The PDK used here is IHP SG13G2 with a modified .lib file: the timing, capacitance and power values were changed, while the .lef, .gds and wire RC files are unchanged. All results below are for the modified .lib, and differ from what the original PDK gives.

==> src/rtl/uart_pkg.sv <==
// Shared definitions for the UART RX/TX datapaths and the TX arbiter:
// arbiter state encoding, default timing constants and a width helper.
package uart_pkg;

  localparam int unsigned GapTicksDefault     = 2;
  localparam int unsigned TimeoutTicksDefault = 16;

  typedef enum logic [2:0] {
    StIdle,
    StGrant,
    StStart,
    StWait,
    StGap
  } tx_arb_state_t;

  // Ceiling log2; returns 0 for values 0 and 1.
  function automatic int unsigned clog2(input int unsigned value);
    int unsigned result;
    result = 0;
    for (int i = 0; i < 32; i++) begin
      if ((64'd1 << i) < 64'(value)) result = i + 1;
    end
    return result;
  endfunction

endpackage

==> src/rtl/uart_tx_arbiter_if.sv <==
// Requester-side valid/ready bundle plus the transmitter start/done handshake.
// The master modport is the arbiter; the slave modport is clients plus transmitter.
interface uart_tx_arbiter_if #(
  parameter int unsigned N = 4
) ();

  logic [N-1:0]   req_valid;
  logic [8*N-1:0] req_data;
  logic [N-1:0]   req_psel;
  logic [N-1:0]   req_ready;
  logic           tx_start;
  logic [7:0]     tx_data;
  logic           tx_p_sel;
  logic           tx_done;

  modport master (
    input  req_valid,
    input  req_data,
    input  req_psel,
    input  tx_done,
    output req_ready,
    output tx_start,
    output tx_data,
    output tx_p_sel
  );

  modport slave (
    output req_valid,
    output req_data,
    output req_psel,
    output tx_done,
    input  req_ready,
    input  tx_start,
    input  tx_data,
    input  tx_p_sel
  );

endinterface

==> src/rtl/uart_tx_arbiter_rr_pick.sv <==
// Combinational round-robin picker: first set request strictly after the
// pointer, with wrap. Rotate so the search starts at bit 0, encode, un-rotate.
module rr_pick
  import uart_pkg::*;
#(
  parameter  int unsigned N   = 4,
  localparam int unsigned IdW = clog2(N)
) (
  input  logic [N-1:0]   i_req,
  input  logic [IdW-1:0] i_ptr,
  output logic [IdW-1:0] o_winner,
  output logic           o_any
);

  logic [N-1:0]   w_rot;
  logic [IdW-1:0] w_off;
  int unsigned    w_base;

  always_comb begin
    w_base = (32'(i_ptr) + 32'd1) % N;
    w_rot  = '0;
    for (int unsigned i = 0; i < N; i++) begin
      w_rot[i] = i_req[IdW'((i + w_base) % N)];
    end
    // Lowest set bit of the rotated vector is the highest-priority request.
    w_off = '0;
    for (int i = N - 1; i >= 0; i--) begin
      if (w_rot[i]) w_off = IdW'(i);
    end
    o_winner = IdW'((32'(w_off) + w_base) % N);
    o_any    = |i_req;
  end

endmodule

==> src/rtl/uart_tx_arbiter.sv <==
// Round-robin scheduler sharing one UART transmitter between N requesters,
// with a baud-tick inter-frame gap and a per-frame completion timeout.
module uart_tx_arbiter
  import uart_pkg::*;
#(
  parameter  int unsigned N             = 4,
  parameter  int unsigned GAP_TICKS     = GapTicksDefault,
  parameter  int unsigned TIMEOUT_TICKS = TimeoutTicksDefault,
  localparam int unsigned IdW           = clog2(N)
) (
  input  logic              i_clk,
  input  logic              i_rst,
  input  logic              i_baud_tick,
  uart_tx_arbiter_if.master tx_bus,
  output logic [IdW-1:0]    o_grant_id,
  output logic              o_busy,
  output logic              o_tx_timeout
);

  localparam int unsigned MaxTicks = (GAP_TICKS > TIMEOUT_TICKS) ? GAP_TICKS : TIMEOUT_TICKS;
  localparam int unsigned CntW     = (clog2(MaxTicks + 1) > 0) ? clog2(MaxTicks + 1) : 1;

  tx_arb_state_t   r_state;
  tx_arb_state_t   w_state_d;
  logic [IdW-1:0]  r_ptr;
  logic [IdW-1:0]  r_grant_id;
  logic [CntW-1:0] r_cnt;
  logic [CntW-1:0] w_cnt_d;
  logic [7:0]      r_tx_data;
  logic            r_tx_p_sel;

  logic [IdW-1:0]  w_winner;
  logic            w_any;
  logic            w_grant_ok;
  logic            w_wait_last;
  logic            w_gap_last;

  rr_pick #(
    .N (N)
  ) u_rr_pick (
    .i_req    (tx_bus.req_valid),
    .i_ptr    (r_ptr),
    .o_winner (w_winner),
    .o_any    (w_any)
  );

  assign w_grant_ok  = tx_bus.req_valid[r_grant_id];
  assign w_wait_last = i_baud_tick && ((32'(r_cnt) + 32'd1) >= TIMEOUT_TICKS);
  assign w_gap_last  = (GAP_TICKS == 0) ||
                       (i_baud_tick && ((32'(r_cnt) + 32'd1) >= GAP_TICKS));

  always_ff @(posedge i_clk) begin
    if (i_rst) begin
      r_state <= StIdle;
    end else begin
      r_state <= w_state_d;
    end
  end

  always_comb begin
    w_state_d = r_state;
    case (r_state)
      StIdle:  if (w_any) w_state_d = StGrant;
      StGrant: w_state_d = w_grant_ok ? StStart : StIdle;
      StStart: w_state_d = StWait;
      // Done takes precedence over a coincident terminal tick.
      StWait:  if (tx_bus.tx_done || w_wait_last) w_state_d = StGap;
      StGap:   if (w_gap_last) w_state_d = StIdle;
      default: w_state_d = StIdle;
    endcase
  end

  always_comb begin
    tx_bus.req_ready = '0;
    tx_bus.tx_start  = 1'b0;
    o_tx_timeout     = 1'b0;
    case (r_state)
      StGrant: tx_bus.req_ready[r_grant_id] = w_grant_ok;
      StStart: tx_bus.tx_start = 1'b1;
      StWait:  o_tx_timeout = w_wait_last && !tx_bus.tx_done;
      default: ;
    endcase
  end

  // Shared tick counter: cleared on every state change, counts only in WAIT/GAP.
  always_comb begin
    w_cnt_d = '0;
    if ((w_state_d == r_state) && ((r_state == StWait) || (r_state == StGap))) begin
      w_cnt_d = i_baud_tick ? r_cnt + 1'b1 : r_cnt;
    end
  end

  always_ff @(posedge i_clk) begin
    if (i_rst) begin
      r_ptr      <= IdW'(N - 1);
      r_grant_id <= '0;
      r_cnt      <= '0;
      r_tx_data  <= '0;
      r_tx_p_sel <= 1'b0;
    end else begin
      r_cnt <= w_cnt_d;
      if ((r_state == StIdle) && w_any) begin
        r_grant_id <= w_winner;
      end
      if ((r_state == StGrant) && w_grant_ok) begin
        r_ptr      <= r_grant_id;
        r_tx_data  <= tx_bus.req_data[{r_grant_id, 3'b000} +: 8];
        r_tx_p_sel <= tx_bus.req_psel[r_grant_id];
      end
    end
  end

  assign tx_bus.tx_data  = r_tx_data;
  assign tx_bus.tx_p_sel = r_tx_p_sel;
  assign o_grant_id      = r_grant_id;
  assign o_busy          = (r_state != StIdle);

endmodule

==> src/flat_wrapper.sv <==
// flat-port wrapper written by rule: the top's interface ports become plain ports
module uart_tx_arbiter_flat import uart_pkg::*;
#(
  parameter  int unsigned N             = 4,
  parameter  int unsigned GAP_TICKS     = GapTicksDefault,
  parameter  int unsigned TIMEOUT_TICKS = TimeoutTicksDefault,
  localparam int unsigned IdW           = clog2(N)
)
  (i_clk, i_rst, i_baud_tick, o_grant_id, o_busy, o_tx_timeout, tx_bus_req_valid, tx_bus_req_data, tx_bus_req_psel, tx_bus_tx_done, tx_bus_req_ready, tx_bus_tx_start, tx_bus_tx_data, tx_bus_tx_p_sel);
  uart_tx_arbiter_if #(.N(N)) tx_bus_i ();
  input  logic i_clk;
  input  logic i_rst;
  input  logic i_baud_tick;
  output logic [IdW-1:0] o_grant_id;
  output logic o_busy;
  output logic o_tx_timeout;
  input wire logic [$bits(tx_bus_i.req_valid)-1:0] tx_bus_req_valid;
  input wire logic [$bits(tx_bus_i.req_data)-1:0] tx_bus_req_data;
  input wire logic [$bits(tx_bus_i.req_psel)-1:0] tx_bus_req_psel;
  input wire logic [$bits(tx_bus_i.tx_done)-1:0] tx_bus_tx_done;
  output wire logic [$bits(tx_bus_i.req_ready)-1:0] tx_bus_req_ready;
  output wire logic [$bits(tx_bus_i.tx_start)-1:0] tx_bus_tx_start;
  output wire logic [$bits(tx_bus_i.tx_data)-1:0] tx_bus_tx_data;
  output wire logic [$bits(tx_bus_i.tx_p_sel)-1:0] tx_bus_tx_p_sel;
  assign tx_bus_i.req_valid = tx_bus_req_valid;
  assign tx_bus_i.req_data = tx_bus_req_data;
  assign tx_bus_i.req_psel = tx_bus_req_psel;
  assign tx_bus_i.tx_done = tx_bus_tx_done;
  assign tx_bus_req_ready = tx_bus_i.req_ready;
  assign tx_bus_tx_start = tx_bus_i.tx_start;
  assign tx_bus_tx_data = tx_bus_i.tx_data;
  assign tx_bus_tx_p_sel = tx_bus_i.tx_p_sel;
  uart_tx_arbiter #(.N(N), .GAP_TICKS(GAP_TICKS), .TIMEOUT_TICKS(TIMEOUT_TICKS)) u_core (.i_clk(i_clk), .i_rst(i_rst), .i_baud_tick(i_baud_tick), .tx_bus(tx_bus_i), .o_grant_id(o_grant_id), .o_busy(o_busy), .o_tx_timeout(o_tx_timeout));
endmodule
==> config.mk <==
export PLATFORM = ihp-sg13g2
export DESIGN_NAME = uart_tx_arbiter_flat
export DESIGN_NICKNAME = d
export VERILOG_FILES = /design/src/rtl/uart_pkg.sv /design/src/rtl/uart_tx_arbiter_if.sv /design/src/rtl/uart_tx_arbiter_rr_pick.sv /design/src/rtl/uart_tx_arbiter.sv /design/src/flat_wrapper.sv
export SDC_FILE = /design/constraint.sdc
export NUM_CORES = 1
export LEC_CHECK = 0
export BUFFER_PORTS_ARGS = -buffer_cell sg13g2_buf_2
export CELL_PAD_IN_SITES_DETAIL_PLACEMENT = 0
export CELL_PAD_IN_SITES_GLOBAL_PLACEMENT = 1
export CORE_MARGIN = 25
export CORE_UTILIZATION = 43
export CTS_BUF_LIST = sg13g2_buf_8
export CTS_CLUSTER_DIAMETER = 200
export DETAILED_ROUTE_END_ITERATION = 10
export LIB_FILES = /design/modified/sg13g2_stdcell_typ_1p20V_25C.lib
export PLACE_DENSITY_LB_ADDON = 0.1
export SYNTH_ARGS = -nofsm -noshare
export SYNTH_HDL_FRONTEND = slang
export SYNTH_SLANG_ARGS = --single-unit
==> constraint.sdc <==
create_clock -name i_clk -period 1.6 [get_ports i_clk]
set_input_delay 0.08 -clock i_clk [delete_from_list [all_inputs] [get_ports i_clk]]
set_output_delay 0.08 -clock i_clk [all_outputs]
set_load 0.01 [all_outputs]
==> ihp-sg13g2_excerpts/config.mk <==
# Some lines of ihp-sg13g2/config.mk
# A value set with ?= is a default, which the design's own settings replace.
export DONT_USE_CELLS += \
sg13g2_lgcp_1 \
sg13g2_sighold \
sg13g2_slgcp_1 \
sg13g2_dfrbp_2
export IO_PLACER_V ?= Metal2
export IO_PLACER_H ?= Metal3
export MIN_ROUTING_LAYER    ?= Metal2
export MAX_ROUTING_LAYER    ?= Metal5
==> ihp-sg13g2_excerpts/tech.lef <==
# Some lines of ihp-sg13g2/lef/sg13g2_tech.lef
LAYER Metal1
  TYPE ROUTING ;
  DIRECTION HORIZONTAL ;
  PITCH 0.42 ;
  WIDTH 0.16 ;
END Metal1
LAYER Metal2
  TYPE ROUTING ;
  DIRECTION VERTICAL ;
  PITCH 0.48 ;
  WIDTH 0.20 ;
END Metal2
LAYER Metal3
  TYPE ROUTING ;
  DIRECTION HORIZONTAL ;
  PITCH 0.42 ;
  WIDTH 0.20 ;
END Metal3
LAYER Metal4
  TYPE ROUTING ;
  DIRECTION VERTICAL ;
  PITCH 0.48 ;
  WIDTH 0.20 ;
END Metal4
LAYER Metal5
  TYPE ROUTING ;
  DIRECTION HORIZONTAL ;
  PITCH 0.42 ;
  WIDTH 0.20 ;
END Metal5
# Some lines of ihp-sg13g2/lef/sg13g2_stdcell.lef
SITE CoreSite
  CLASS CORE ;
  SIZE 0.48 BY 3.78 ;
END CoreSite
==> ihp-sg13g2_excerpts/setRC.tcl <==
# Some lines of ihp-sg13g2/setRC.tcl
# Resistance in kohm and capacitance in pF, per um of wire. Final timing uses extracted values instead.
set_layer_rc -layer Metal2 -resistance 2.53519E-03 -capacitance 1.69121E-04
set_layer_rc -layer Metal3 -resistance 1.54329E-03 -capacitance 1.82832E-04
set_layer_rc -layer Metal4 -resistance 6.31424E-04 -capacitance 1.66454E-04
set_layer_rc -layer Metal5 -resistance 6.84051E-04 -capacitance 8.57431E-05
set_wire_rc -signal -resistance 2.07259E-03 -capacitance 1.73072E-04
set_wire_rc -clock -resistance 2.48603E-03 -capacitance 1.44812E-04
==> ihp-sg13g2_excerpts/modified/cells.lib <==
/* modified .lib: these are not the original PDK's values */
/* Excerpt of the modified library that the flow read. Cells: for some kinds of gate, the type with
   the most total area after synthesis of the first run. It also covers part of the worst setup path
   after synthesis of the first run. Some of that path's arcs have their delay table, with only the
   index points near the path's slews and loads. Where several tables fit an arc's edges, the
   slowest sets its delay; tables that set no delay on this path are left out. The other tables are
   samples, cut to their first index points. Other cells, attributes and tables are omitted. */
/* /design/modified/sg13g2_stdcell_typ_1p20V_25C.lib (modified) */
library (sg13g2_stdcell_typ_1p20V_25C) {
  delay_model : table_lookup;
  capacitive_load_unit (1,pf);
  leakage_power_unit : "1pW";
  time_unit : "1ns";
  voltage_unit : "1V";
  nom_voltage : 1.2;
  power_lut_template (POWER_7x7ds1) {
    variable_1 : input_transition_time;
    variable_2 : total_output_net_capacitance;
  }
  lu_table_template (TIMING_DELAY_7x7ds1) {
    variable_1 : input_net_transition;
    variable_2 : total_output_net_capacitance;
  }
  power_lut_template (passive_POWER_7x1ds1) {
    variable_1 : input_transition_time;
  }
  cell (sg13g2_a21oi_1) {
    area : 9.072;
    cell_leakage_power : 100.74;
    pin (Y) {
      direction : "output";
      function : "!((A1*A2)+B1)";
      timing () {
        related_pin : "A1";
        timing_sense : negative_unate;
        timing_type : combinational;
        cell_rise (TIMING_DELAY_7x7ds1) {
          index_1 ("0.0186, 0.0966");
          index_2 ("0.001, 0.0234, 0.039");
          values ( \
            "0.0567613, 0.216231, 0.325171", \
            "0.0879038, 0.255506, 0.364959" \
          );
        }
      }
    }
    pin (A1) {
      direction : "input";
      capacitance : 0.00232072;
    }
    pin (A2) {
      direction : "input";
      capacitance : 0.00234811;
    }
    pin (B1) {
      direction : "input";
      capacitance : 0.00221628;
    }
  }
  cell (sg13g2_and3_1) {
    area : 12.7008;
    cell_leakage_power : 92.3971;
    pin (X) {
      direction : "output";
      function : "(A*B*C)";
    }
    pin (A) {
      direction : "input";
      capacitance : 0.00197786;
    }
    pin (B) {
      direction : "input";
      capacitance : 0.00196124;
    }
    pin (C) {
      direction : "input";
      capacitance : 0.00196753;
    }
  }
  cell (sg13g2_and3_2) {
    area : 12.7008;
    pin (X) {
      direction : "output";
      function : "(A*B*C)";
      timing () {
        related_pin : "C";
        timing_sense : positive_unate;
        timing_type : combinational;
        cell_rise (TIMING_DELAY_7x7ds1) {
          index_1 ("0.0186, 0.0966");
          index_2 ("0.001, 0.0468");
          values ( \
            "0.153764, 0.263123", \
            "0.190691, 0.300391" \
          );
        }
      }
    }
    pin (A) {
      direction : "input";
      capacitance : 0.00199248;
    }
    pin (B) {
      direction : "input";
      capacitance : 0.00196869;
    }
    pin (C) {
      direction : "input";
      capacitance : 0.00197172;
    }
  }
  cell (sg13g2_buf_16) {
    area : 45.36;
    cell_leakage_power : 651.133;
    pin (X) {
      direction : "output";
      function : "A";
      timing () {
        related_pin : "A";
        timing_sense : positive_unate;
        timing_type : combinational;
        cell_fall (TIMING_DELAY_7x7ds1) {
          index_1 ("0.0186, 0.0966, 0.174");
          index_2 ("0.001, 0.3744");
          values ( \
            "0.0498671, 0.102352", \
            "0.079124, 0.132632", \
            "0.0985493, 0.15367" \
          );
        }
      }
    }
    pin (A) {
      direction : "input";
      capacitance : 0.0196074;
    }
  }
  cell (sg13g2_dfrbpq_1) {
    area : 48.9888;
    cell_leakage_power : 433.939;
    pin (Q) {
      direction : "output";
      function : "IQ";
      timing () {
        related_pin : "CLK";
        timing_sense : non_unate;
        timing_type : rising_edge;
        cell_fall (TIMING_DELAY_7x7ds1) {
          index_1 ("0.0186, 0.0966");
          index_2 ("0.001, 0.0234, 0.039");
          values ( \
            "0.118799, 0.161021, 0.187673", \
            "0.147758, 0.190077, 0.216834" \
          );
        }
      }
    }
    pin (CLK) {
      direction : "input";
      capacitance : 0.00293586;
      internal_power () {
        rise_power (passive_POWER_7x1ds1) {
          index_1 ("0.0186, 0.0966");
          values ( \
            "0.0109363, 0.0105539" \
          );
        }
      }
    }
    pin (D) {
      direction : "input";
      capacitance : 0.0015048;
    }
    pin (RESET_B) {
      direction : "input";
      capacitance : 0.00539186;
    }
    ff (IQ,IQN) {
      clear : "RESET_B'";
      clocked_on : "CLK";
      next_state : "D";
    }
  }
  cell (sg13g2_inv_1) {
    area : 5.4432;
    cell_leakage_power : 64.2633;
    pin (Y) {
      direction : "output";
      function : "!(A)";
      timing () {
        related_pin : "A";
        timing_sense : negative_unate;
        timing_type : combinational;
        cell_rise (TIMING_DELAY_7x7ds1) {
          index_1 ("0.0186, 0.0966, 0.174");
          index_2 ("0.001, 0.0234, 0.039");
          values ( \
            "0.0211816, 0.0874438, 0.131981", \
            "0.0410284, 0.1312, 0.177512", \
            "0.0509431, 0.165861, 0.217574" \
          );
        }
      }
    }
    pin (A) {
      direction : "input";
      capacitance : 0.00243733;
    }
  }
  cell (sg13g2_mux4_1) {
    area : 38.1024;
    cell_leakage_power : 385.929;
    pin (X) {
      direction : "output";
      function : "(A0*(!S0*!S1))+(A1*(S0*!S1))+(A2*(!S0*S1))+(A3*(S0*S1))";
      timing () {
        related_pin : "S0";
        timing_sense : negative_unate;
        timing_type : combinational;
        when : "(A2 * !A3 * S1)";
        cell_rise (TIMING_DELAY_7x7ds1) {
          index_1 ("0.0186, 0.0966");
          index_2 ("0.001, 0.0234");
          values ( \
            "0.205661, 0.29999", \
            "0.249304, 0.344014" \
          );
        }
      }
      internal_power () {
        related_pin : "S1";
        rise_power (POWER_7x7ds1) {
          index_1 ("0.0186, 0.0966, 0.174");
          index_2 ("0.001, 0.0234, 0.039");
          values ( \
            "0.00899813, 0.00936016, 0.00941546", \
            "0.00935314, 0.00979165, 0.00982044", \
            "0.0096822, 0.0100139, 0.010101" \
          );
        }
      }
    }
    pin (A0) {
      direction : "input";
      capacitance : 0.00317194;
    }
    pin (A1) {
      direction : "input";
      capacitance : 0.0031461;
    }
    pin (A2) {
      direction : "input";
      capacitance : 0.0031704;
    }
    pin (A3) {
      direction : "input";
      capacitance : 0.0032408;
    }
    pin (S0) {
      direction : "input";
      capacitance : 0.00940361;
    }
    pin (S1) {
      direction : "input";
      capacitance : 0.00572058;
    }
  }
  cell (sg13g2_nand2_1) {
    area : 7.2576;
    cell_leakage_power : 82.0581;
    pin (Y) {
      direction : "output";
      function : "!(A*B)";
      timing () {
        related_pin : "A";
        timing_sense : negative_unate;
        timing_type : combinational;
        cell_rise (TIMING_DELAY_7x7ds1) {
          index_1 ("0.0186, 0.0966");
          index_2 ("0.001, 0.0234");
          values ( \
            "0.0268072, 0.102495", \
            "0.0515726, 0.152825" \
          );
        }
      }
      internal_power () {
        related_pin : "B";
        rise_power (POWER_7x7ds1) {
          index_1 ("0.0186, 0.0966");
          index_2 ("0.001, 0.0234, 0.039");
          values ( \
            "0.00166879, 0.00179501, 0.0017739", \
            "0.00153828, 0.00167855, 0.001683" \
          );
        }
      }
    }
    pin (A) {
      direction : "input";
      capacitance : 0.00225103;
    }
    pin (B) {
      direction : "input";
      capacitance : 0.00232293;
    }
  }
  cell (sg13g2_nor2b_1) {
    area : 9.072;
    cell_leakage_power : 80.76;
    pin (Y) {
      direction : "output";
      function : "!(A+!B_N)";
      timing () {
        related_pin : "A";
        timing_sense : negative_unate;
        timing_type : combinational;
        cell_rise (TIMING_DELAY_7x7ds1) {
          index_1 ("0.0186, 0.0966, 0.174");
          index_2 ("0.001, 0.0234, 0.039");
          values ( \
            "0.0247254, 0.117662, 0.180779", \
            "0.0407779, 0.142352, 0.20555", \
            "0.0494314, 0.165761, 0.229956" \
          );
        }
      }
    }
    pin (A) {
      direction : "input";
      capacitance : 0.00312812;
    }
    pin (B_N) {
      direction : "input";
      capacitance : 0.00242455;
    }
  }
  cell (sg13g2_o21ai_1) {
    area : 9.072;
    cell_leakage_power : 78.5168;
    pin (Y) {
      direction : "output";
      function : "!((A1+A2)*B1)";
      timing () {
        related_pin : "A1";
        timing_sense : negative_unate;
        timing_type : combinational;
        cell_rise (TIMING_DELAY_7x7ds1) {
          index_1 ("0.0186, 0.0966, 0.174");
          index_2 ("0.001, 0.0234");
          values ( \
            "0.0661731, 0.221391", \
            "0.0943948, 0.253472", \
            "0.112745, 0.280927" \
          );
        }
      }
    }
    pin (A1) {
      direction : "input";
      capacitance : 0.00259609;
    }
    pin (A2) {
      direction : "input";
      capacitance : 0.00257226;
    }
    pin (B1) {
      direction : "input";
      capacitance : 0.00247142;
    }
  }
  cell (sg13g2_or2_1) {
    area : 9.072;
    cell_leakage_power : 54.0006;
    pin (X) {
      direction : "output";
      function : "(A+B)";
      timing () {
        related_pin : "B";
        timing_sense : positive_unate;
        timing_type : combinational;
        cell_fall (TIMING_DELAY_7x7ds1) {
          index_1 ("0.0186, 0.0966, 0.174");
          index_2 ("0.001, 0.0234");
          values ( \
            "0.0713935, 0.12516", \
            "0.0979209, 0.152405", \
            "0.116735, 0.172477" \
          );
        }
      }
    }
    pin (A) {
      direction : "input";
      capacitance : 0.00199969;
    }
    pin (B) {
      direction : "input";
      capacitance : 0.00186067;
    }
  }
  cell (sg13g2_tiehi) {
    area : 7.2576;
    cell_leakage_power : 50.5175;
    pin (L_HI) {
      direction : "output";
      function : "1";
    }
  }
  cell (sg13g2_xnor2_1) {
    area : 14.5152;
    cell_leakage_power : 148.023;
    pin (Y) {
      direction : "output";
      function : "!(A^B)";
      timing () {
        related_pin : "A";
        timing_sense : non_unate;
        timing_type : combinational;
        cell_rise (TIMING_DELAY_7x7ds1) {
          index_1 ("0.0186, 0.0966");
          index_2 ("0.001, 0.0234");
          values ( \
            "0.0364454, 0.124898", \
            "0.0548983, 0.146451" \
          );
        }
      }
    }
    pin (A) {
      direction : "input";
      capacitance : 0.00517205;
    }
    pin (B) {
      direction : "input";
      capacitance : 0.00468125;
    }
  }
}
(results with the modified .lib)
## Use of the excerpt's cells after synthesis of the first run

Instances and area:

| library cell | number | area (sq um) |
|---|---|---|
| dfrbpq_1 | 21 | 1028.8 |
| mux4_1 | 10 | 381.0 |
| nand2_1 | 26 | 188.7 |
| a21oi_1 | 19 | 172.4 |
| o21ai_1 | 8 | 72.6 |
| buf_16 | 1 | 45.4 |
| nor2b_1 | 5 | 45.4 |
| inv_1 | 8 | 43.5 |
| or2_1 | 4 | 36.3 |
| xnor2_1 | 2 | 29.0 |
| and3_1 | 2 | 25.4 |
| and3_2 | 1 | 12.7 |
| tiehi | 1 | 7.3 |
| other types (18) | 50 | 531.6 |
| all cells | 158 | 2620.0 |

## Cell delays on the worst setup path before layout of the first run

OpenSTA, ideal clock, no wires.

- Path type: reg2reg
- Launch clock arrival: 0.0000 ns

Arc by arc:

| library cell | pins | edges | input slew (ns) | fanout | output load (pF) | arc delay (ns) |
|---|---|---|---|---|---|---|
| dfrbpq_1 | CLK->Q | rise->fall | 0.0000 | 2 | 0.0293 | 0.1641 |
| buf_16 | A->X | fall->fall | 0.0740 | 7 | 0.0482 | 0.0774 |
| mux4_1 | S0->X | fall->rise | 0.0211 | 2 | 0.0044 | 0.2215 |
| and3_2 | C->X | rise->rise | 0.0480 | 3 | 0.0182 | 0.2089 |
| mux2_1 | S->X | rise->fall | 0.0777 | 1 | 0.0018 | 0.1946 |
| or2_1 | B->X | fall->fall | 0.0401 | 1 | 0.0015 | 0.0799 |

- Data arrival time: 0.9465 ns
- Data required time: 1.5093 ns
- Path slack: 0.5629 ns

(results with the modified .lib)
==> out/metrics.csv, run 1 <==
metric,value,unit
run_status,completed,
drt_pre_antenna_iters,4,
setup_viol,0,
layout_commonest_cell,buf_2,
hold_violations,0,
cts_buffers,5,
final_max_slew_viol_count,0,
synth_top_cell_by_area,dfrbpq_1,
synth_top_area_share,39.3,%
layout_common_cells,"61 x buf_2, 26 x nand2_1, 21 x dfrbpq_1, 21 x tiehi, 19 x a21oi_1",
ff2ff_setup_slack,0.43,ns
dp_hpwl,5530,µm
syn_inst,158,
drive_above_1_share,27.9,%
grt-ovfl-total,0,
ir_drop,0.00269,V
cts.sinks,21,
portBuffers,61,
io_pins,62,
seqPwrFrac,49.4,%
antenna_found_initial,0,
internal_power,1.28,mW
synth.area.top_cells,"dfrbpq_1 39%, mux4_1 15%, nand2_1 7.2%",
arrival,1.13,ns
p_sw,341,µW
yosysSeqAreaShare,39.3,%
start_kind,flip-flop,
drv_fanout,0,
p_leak,134,nW
cts_resized,0,
routedWlPerCell,26.8,µm
initial_core_util,44.8,%
nNetsFinal,290,
max-cap-violations,0,
synthFlopType,dfrbpq_1,
clk_pin_slew,0.02,ns
cts_htree_levels,2,
core-area,5840,µm²
drc_errors,0,
die_height,128,µm
clk_latency,0.11,ns
place_ws,0.414,ns
clock_path_buffers,2,
crit_chain,"mux4_1, and3_2, buf_1, and3_1, buf_2",
ys_types,31,
path_max_fanout,8,
period_share,75.8,%
yosysWarnings,1,
rsz0062_at_grt,false,
root_buffer,buf_8,
tns,0,ns
p_clk_share,27.4,%
wl,6620,µm
hold_class,in -> reg,
switching_share,21.0,%
gp_congestion,0.543,
diodes,0,
period_minus_slack,1.21,ns
grt_pass1_vias,1407,
die_area,16400,µm²
p_comb_share,23.2,%
cp_slowest_cell,mux4_1,
route.vias.total,1360,
rows,20,
cts_tree,done,
maxSlewHeadroom,86.6,%
power_per_cell_area,478,nW/µm²
die_w,128,µm
worst_slack,0.387,ns
mappedNetlistArea,2620,µm²
tightest_slew,0.336,ns
syn_to_final_growth,29.4,%
skew,0.00182,ns
ant_nets,0,
grt_pass1_wl,9680,µm
viasPerCell,5.51,
max_stage_delay,0.25,ns
cts-hold-fix-buffers,0,
grt_max_degree,9,
ys_seq_elements,21,
nWellTaps,0,
drtIter0Drc,84,
postCtsSetupRepairBufs,0,
max_freq,824,MHz
worstSetupEndpointType,output port,
gr-usage-all-layers,5.50,%
required,1.52,ns
syn_avg_cell_area,16.6,µm²
crit_type,reg -> out,
flip-flops by register name (all words and copies together) (netlist names):
name                    cells
u_core.tx_bus.tx_p_sel      1
u_core.r_cnt                5
u_core.tx_bus.tx_data       8
u_core.r_ptr                2
u_core.o_grant_id           2
u_core.r_state              3
worst max-delay path: cells and delay by family, from the launching register on:
kind,cells,cell delay (ns)
and+or+nand+nor,2,0.39
muxes,1,0.25
buffers and inverters,2,0.20
DFF,1,0.17
through the flow:
stage	cell area, µm²	hold WS (ns)	util (%)	std cells	total power, mW
after floorplan	2770	0.204	-	178	1.07
after global placement	3260	0.225	55.7	239	1.18
after detailed placement	3260	0.228	55.7	239	1.19
after CTS	3390	0.107	58.0	247	1.64
after global routing	3390	0.118	58.0	247	1.70
final	3390	0.108	58.0	247	1.62
final cells by class:
type                       count  area, µm²
clock buffer                   5        118
tie                           21        152
inverter                       8       43.5
multi-input combinational    121       1430
sequential                    21       1030
fill                         363       2450
clock inverter                 3       16.3
timing repair buffer          68        604
synth_stat cells (2+ instances only):
cell type,number
nand4_1,2
or2_1,4
xnor2_1,2
a221oi_1,6
nor4_1,3
a21oi_1,19
buf_1,4
and3_1,2
nor2_1,4
inv_1,8
and2_1,2
nand2_1,26
o21ai_1,8
nand3b_1,2
nand3_1,4
nor3_1,4
dfrbpq_1,21
nor2b_1,5
mux4_1,10
nand2b_1,11
metal layers:
layer   wire [µm]  track usage (%)  vias up  part of all wire [%]
Metal3       2380             7.20       13                    36
Metal2       4170             15.9      596                    63
Metal1          -                -      751                     -
Metal4         72                0        0                   1.1
Metal5          0                0        -                     0
logic make-up after synthesis:
family | after synthesis | synth area share [%]
AOI/OAI and AO/OA | 35 | 13.6
xor gates and xnor gates | 2 | 1.11
buffers and inverters | 15 | 5.96
DFF | 21 | 39.3
muxes | 11 | 15.2
other | 1 | 0.277
and+or+nand+nor | 73 | 24.6
path summary, 6_finish.rpt:
path | start | end | cells past startpoint
max | u_core.o_grant_id[1] | tx_bus_req_ready[3] | 5
min | i_rst | u_core.tx_bus.tx_data[4] | 2
max reg2reg | u_core.o_grant_id[1] | u_core.r_cnt[1] | 4
min reg2reg | u_core.tx_bus.tx_p_sel | u_core.tx_bus.tx_p_sel | 2
power groups by stage:
stage	clock network (mW)	logic, mW	registers [mW]
global route	0.476	0.413	0.808
detailed placement	0	0.379	0.808
CTS	0.454	0.381	0.803
finish	0.445	0.376	0.801
floorplan	0	0.269	0.804
global placement	0	0.373	0.805
Note: power is estimated with default switching activity, not from simulation.
==> run 2: changes to the inputs <==
CORE_UTILIZATION = 40   (was 43)
clock period = 1.2 ns   (was 1.6 ns; I/O delays follow)
(results with the modified .lib)
==> run 2 against run 1 <==
Against the previous run:
- clock-buffer cell count unchanged
- wire length fell by 1.4%
- critical path type unchanged
- sequential power increased by 32%
- largest power group unchanged
- die area increased by 4.5%
- cell count increased by 1.6%
- worst hold slack better by 0.022 ns
- critical endpoint unchanged
- register-to-register slack got worse by 0.25 ns
- sequential share of layout area fell by 0.27 points
==> out/metrics.csv, run 2 (same netlist as run 1, synthesis figures left out) <==
metric,value,unit
clock_path_buffers,2,
tns,0,ns
hold_path_end,u_core.r_ptr[1],
grt_max_degree,9,
antenna_found_initial,0,
nWellTaps,0,
r2r-start,u_core.o_grant_id[1],
die_w,131,µm
ff2ff_setup_slack,0.18,ns
p_leak,166,nW
io_pins,62,
max-cap-violations,0,
worstRegToRegCells,4,
route.vias.total,1391,
path_buf_inv,1,
crit_type,reg -> out,
worstSetupEndpointType,output port,
die_area,17100,µm²
place_ws,0.125,ns
wl_metal3,2300,µm
cts_resized,0,
ant_nets,0,
gr-usage-all-layers,5.26,%
cts_buffers,5,
maxSlewHeadroom,87.4,%
period_minus_slack,1.04,ns
cts_tree,done,
die_height,131,µm
root_buffer,buf_8,
path_max_fanout,6,
wl,6530,µm
largest_reg_flops,8,
hold_violations,0,
grt_pass1_vias,1508,
routedWlPerCell,26.0,µm
critPathTopFamily,simple AND/OR/NAND/NOR gates,
core-area,6360,µm²
cts_htree_levels,2,
crit_chain,"mux4_1, and3_2, and3_1, buf_2",
rsz0062_at_grt,false,
layout_common_cells,"62 x buf_2, 26 x nand2_1, 21 x dfrbpq_1, 21 x tiehi, 19 x a21oi_1",
drive_above_1_share,27.9,%
ir_drop,0.00364,V
rows,21,
num-fill-cells,375,
arrival,0.98,ns
skew,0.00191,ns
syn_to_final_growth,30.6,%
grt-ovfl-total,0,
period_share,86.5,%
required,1.14,ns
min_delay_path_depth,2,
initial_core_util,41.2,%
max_stage_delay,0.24,ns
drt-metal2-wl,4030,µm
drv_fanout,0,
run_status,completed,
clk_pin_slew,0.02,ns
portBuffers,61,
power_per_cell_area,633,nW/µm²
final_max_slew_viol_count,0,
gp_congestion,0.506,
grt_pass1_wl,10100,µm
diodes,0,
dp_hpwl,5520,µm
cts.sinks,21,
holdCritStartpoint,i_rst,
r2r-end,u_core.tx_bus.tx_data[4],
max_freq,963,MHz
clk_latency,0.11,ns
setup_viol,0,
tightest_slew,0.315,ns
start_kind,flip-flop,
cp_slowest_cell,mux4_1,
nNetsFinal,294,
cts-hold-fix-buffers,0,
worst_slack,0.162,ns
hold_class,in -> reg,
layout_commonest_cell,buf_2,
drtIter0Drc,84,
drt_pre_antenna_iters,4,
drc_errors,0,
viasPerCell,5.54,
metal4_length,201,µm
postCtsSetupRepairBufs,0,
[run 2: through the flow]
stage                     hold slack [ns]  instance area, µm²  std cells  total power, mW  utilization, %
final                               0.130                3420        251             2.16            53.8
after global placement              0.237                3280        242             1.58            51.5
after detailed placement            0.244                3280        242             1.59            51.5
after CTS                           0.127                3410        250             2.19            53.6
after floorplan                     0.175                2770        178             1.43               -
after global routing                0.134                3420        251             2.27            53.8
[run 2: how the worst max path moves through the flow]
stage          cells past startpoint                 start  slack (ns)                       end
2_1_floorplan                      5  u_core.o_grant_id[1]        0.16           u_core.r_ptr[1]
3_3_place_gp                       4  u_core.o_grant_id[1]        0.20  u_core.tx_bus.tx_data[3]
3_5_place_dp                       4       u_core.r_cnt[0]        0.13           u_core.r_cnt[1]
4_1_cts                            4       u_core.r_cnt[0]        0.11           u_core.r_cnt[1]
5_1_grt                            5  u_core.o_grant_id[1]        0.11       tx_bus_req_ready[1]
6_report                           4  u_core.o_grant_id[1]        0.16       tx_bus_req_ready[3]
[run 2: layout make-up]
cell class                 instances  area [µm²]  area share [%]
timing repair buffer              72         635            18.6
clock buffer                       5         118            3.45
tie                               21         152            4.45
clock inverter                     3        16.3           0.477
sequential                        21        1030            30.1
inverter                           8        43.5            1.27
multi-input combinational        121        1430            41.7
[run 2: per-layer routing]
layer | GRT usage [%] | vias up | part of all wire, %
Metal5 | 0 | - | 0
Metal4 | 0.343 | 0 | 3.1
Metal3 | 6.84 | 24 | 35
Metal2 | 14.9 | 604 | 62
Metal1 | - | 763 | -
[run 2: report_power, final]
group          internal [mW]  switching [mW]
logic                  0.305           0.218
registers               1.02          0.0342
clock network          0.388           0.198
==> run 3: changes to the inputs <==
CORE_ASPECT_RATIO = 1.1   (was default)
(results with the modified .lib)
==> run 3 against run 2 <==
Against the previous run:
- clock skew decreased by 0.00070 ns
- fmax decreased by 4.0%
- via count decreased by 0.79%
- sequential power about the same
- register-to-register slack got worse by 0.06 ns
- highest routed layer unchanged
- cell area decreased by 0.16%
- largest cell class unchanged
- wire length decreased by 2.0%
==> out/metrics.csv, run 3 (same netlist as run 1, synthesis figures left out) <==
metric,value,unit
fin_area,3420,µm²
diodes,0,
drv_fanout,0,
clock_path_buffers,2,
dpl.cell_count,241,
portBuffers,61,
tightest_slew,0.214,ns
path_max_fanout,8,
initial_core_util,41.3,%
grt_max_degree,9,
hold_ws,0.105,ns
ff2ff_setup_slack,0.12,ns
largest_reg_flops,8,
layout_common_cells,"63 x buf_2, 26 x nand2_1, 21 x dfrbpq_1, 21 x tiehi, 19 x a21oi_1",
grt_pass1_wl,10100,µm
cts_buffers,5,
wl,6390,µm
drc_errors,0,
layout_commonest_cell,buf_2,
cts_htree_levels,2,
r2r-start,u_core.o_grant_id[1],
place_ws,0.114,ns
rows,22,
gp_congestion,0.547,
viasPerCell,5.52,
endpoint,u_core.tx_bus.tx_data[4],
cts.sinks,21,
crit_type,reg -> reg,
cts_tree,done,
die_height,135,µm
dp_hpwl,5520,µm
arrival,1.09,ns
clk_pin_slew,0.02,ns
drive_above_1_share,28.4,%
grt_pass1_vias,1525,
power_per_cell_area,633,nW/µm²
skew,0.00120,ns
route.vias.total,1380,
max_freq,925,MHz
required,1.21,ns
gr-usage-all-layers,5.28,%
syn_to_final_growth,30.4,%
setup_viol,0,
place_area,3270,µm²
root_buffer,buf_8,
tns,0,ns
drtIter0Drc,64,
antenna_found_initial,0,
wl_metal3,2650,µm
clk_latency,0.11,ns
max_stage_delay,0.27,ns
cts_resized,0,
hold_class,in -> reg,
metal4_length,60,µm
ant_nets,0,
die_w,127,µm
hold_violations,0,
nNetsFinal,293,
rsz0062_at_grt,false,
max-cap-violations,0,
nWellTaps,0,
routedWlPerCell,25.6,µm
io_pins,62,
worstRegToRegCells,5,
instances_no_fill,250,
period_minus_slack,1.08,ns
drt_pre_antenna_iters,4,
crit_start,u_core.o_grant_id[1],
crit_chain,"mux4_1, and3_2, buf_1, nand2_1, a21oi_1",
r2r-end,u_core.tx_bus.tx_data[4],
final_max_slew_viol_count,0,
core-area,6350,µm²
drt-metal2-wl,3680,µm
cts-hold-fix-buffers,0,
die_area,17200,µm²
run_status,completed,
ir_drop,0.00501,V
worstSetupEndpointType,flip-flop,
period_share,90.1,%
worst_slack,0.119,ns
cp_slowest_cell,mux4_1,
p_leak,166,nW
grt-ovfl-total,0,
start_kind,flip-flop,
maxSlewHeadroom,91.5,%
==> run 3: changes by cell type in the layout (fill, tap and decap cells not counted) <==
cell,change
buf_1,-2
buf_2,+1
==> run 3: per-layer routing <==
| layer | vias up | GRT usage [%] | share of wire [%] |
|---|---|---|---|
| Metal3 | 17 | 8.01 | 42 |
| Metal2 | 605 | 13.8 | 58 |
| Metal5 | - | 0 | 0 |
| Metal4 | 0 | 0 | 0.94 |
| Metal1 | 758 | - | - |
==> run 3: layout make-up <==
cell class / instances / area, µm²
clock buffer: 5 / 118
timing repair buffer: 71 / 630
tie: 21 / 152
fill: 364 / 2930
sequential: 21 / 1030
clock inverter: 3 / 16.3
inverter: 8 / 43.5
multi-input combinational: 121 / 1430
==> run 3: worst min-delay path by stage <==
stage | startpoint | end | slack, ns | cells past startpoint
2_1_floorplan | tx_bus_req_valid[0] | tx_bus_req_ready[0] | 0.18 | 2
5_1_grt | i_rst | u_core.r_state[0] | 0.11 | 2
3_3_place_gp | i_rst | u_core.r_state[0] | 0.22 | 2
4_1_cts | i_rst | u_core.r_state[0] | 0.10 | 2
3_5_place_dp | i_rst | u_core.r_state[0] | 0.22 | 2
6_report | i_rst | u_core.r_state[0] | 0.10 | 2
==> run 3: worst max-delay path: cells and delay by family (launching register included) <==
| kind | cells | cell delay, ns |
|---|---|---|
| mux | 1 | 0.27 |
| compound gates | 1 | 0.10 |
| flops | 1 | 0.18 |
| buf+inv | 1 | 0.13 |
| simple gates | 2 | 0.31 |
==> run 3: where the power goes <==
group | internal (mW) | total (mW) | switching, mW
logic | 0.303 | 0.515 | 0.212
registers | 1.02 | 1.06 | 0.0406
clock network | 0.388 | 0.584 | 0.197
total | 1.71 | 2.16 | 0.449
==> run 3: through the flow <==
step / util [%] / power (mW)
2_1_floorplan: - / 1.43
3_3_place_gp: 51.6 / 1.58
3_5_place_dp: 51.6 / 1.59
4_1_cts: 53.7 / 2.18
5_1_grt: 53.8 / 2.27
6_report: 53.8 / 2.16
==> run 3: what timing repair did <==
action | in CTS | in global routing
setup buffers | 0 | 1
setup endpoints to repair | 0 | 4
endpoints found under the hold margin | 0 | 0
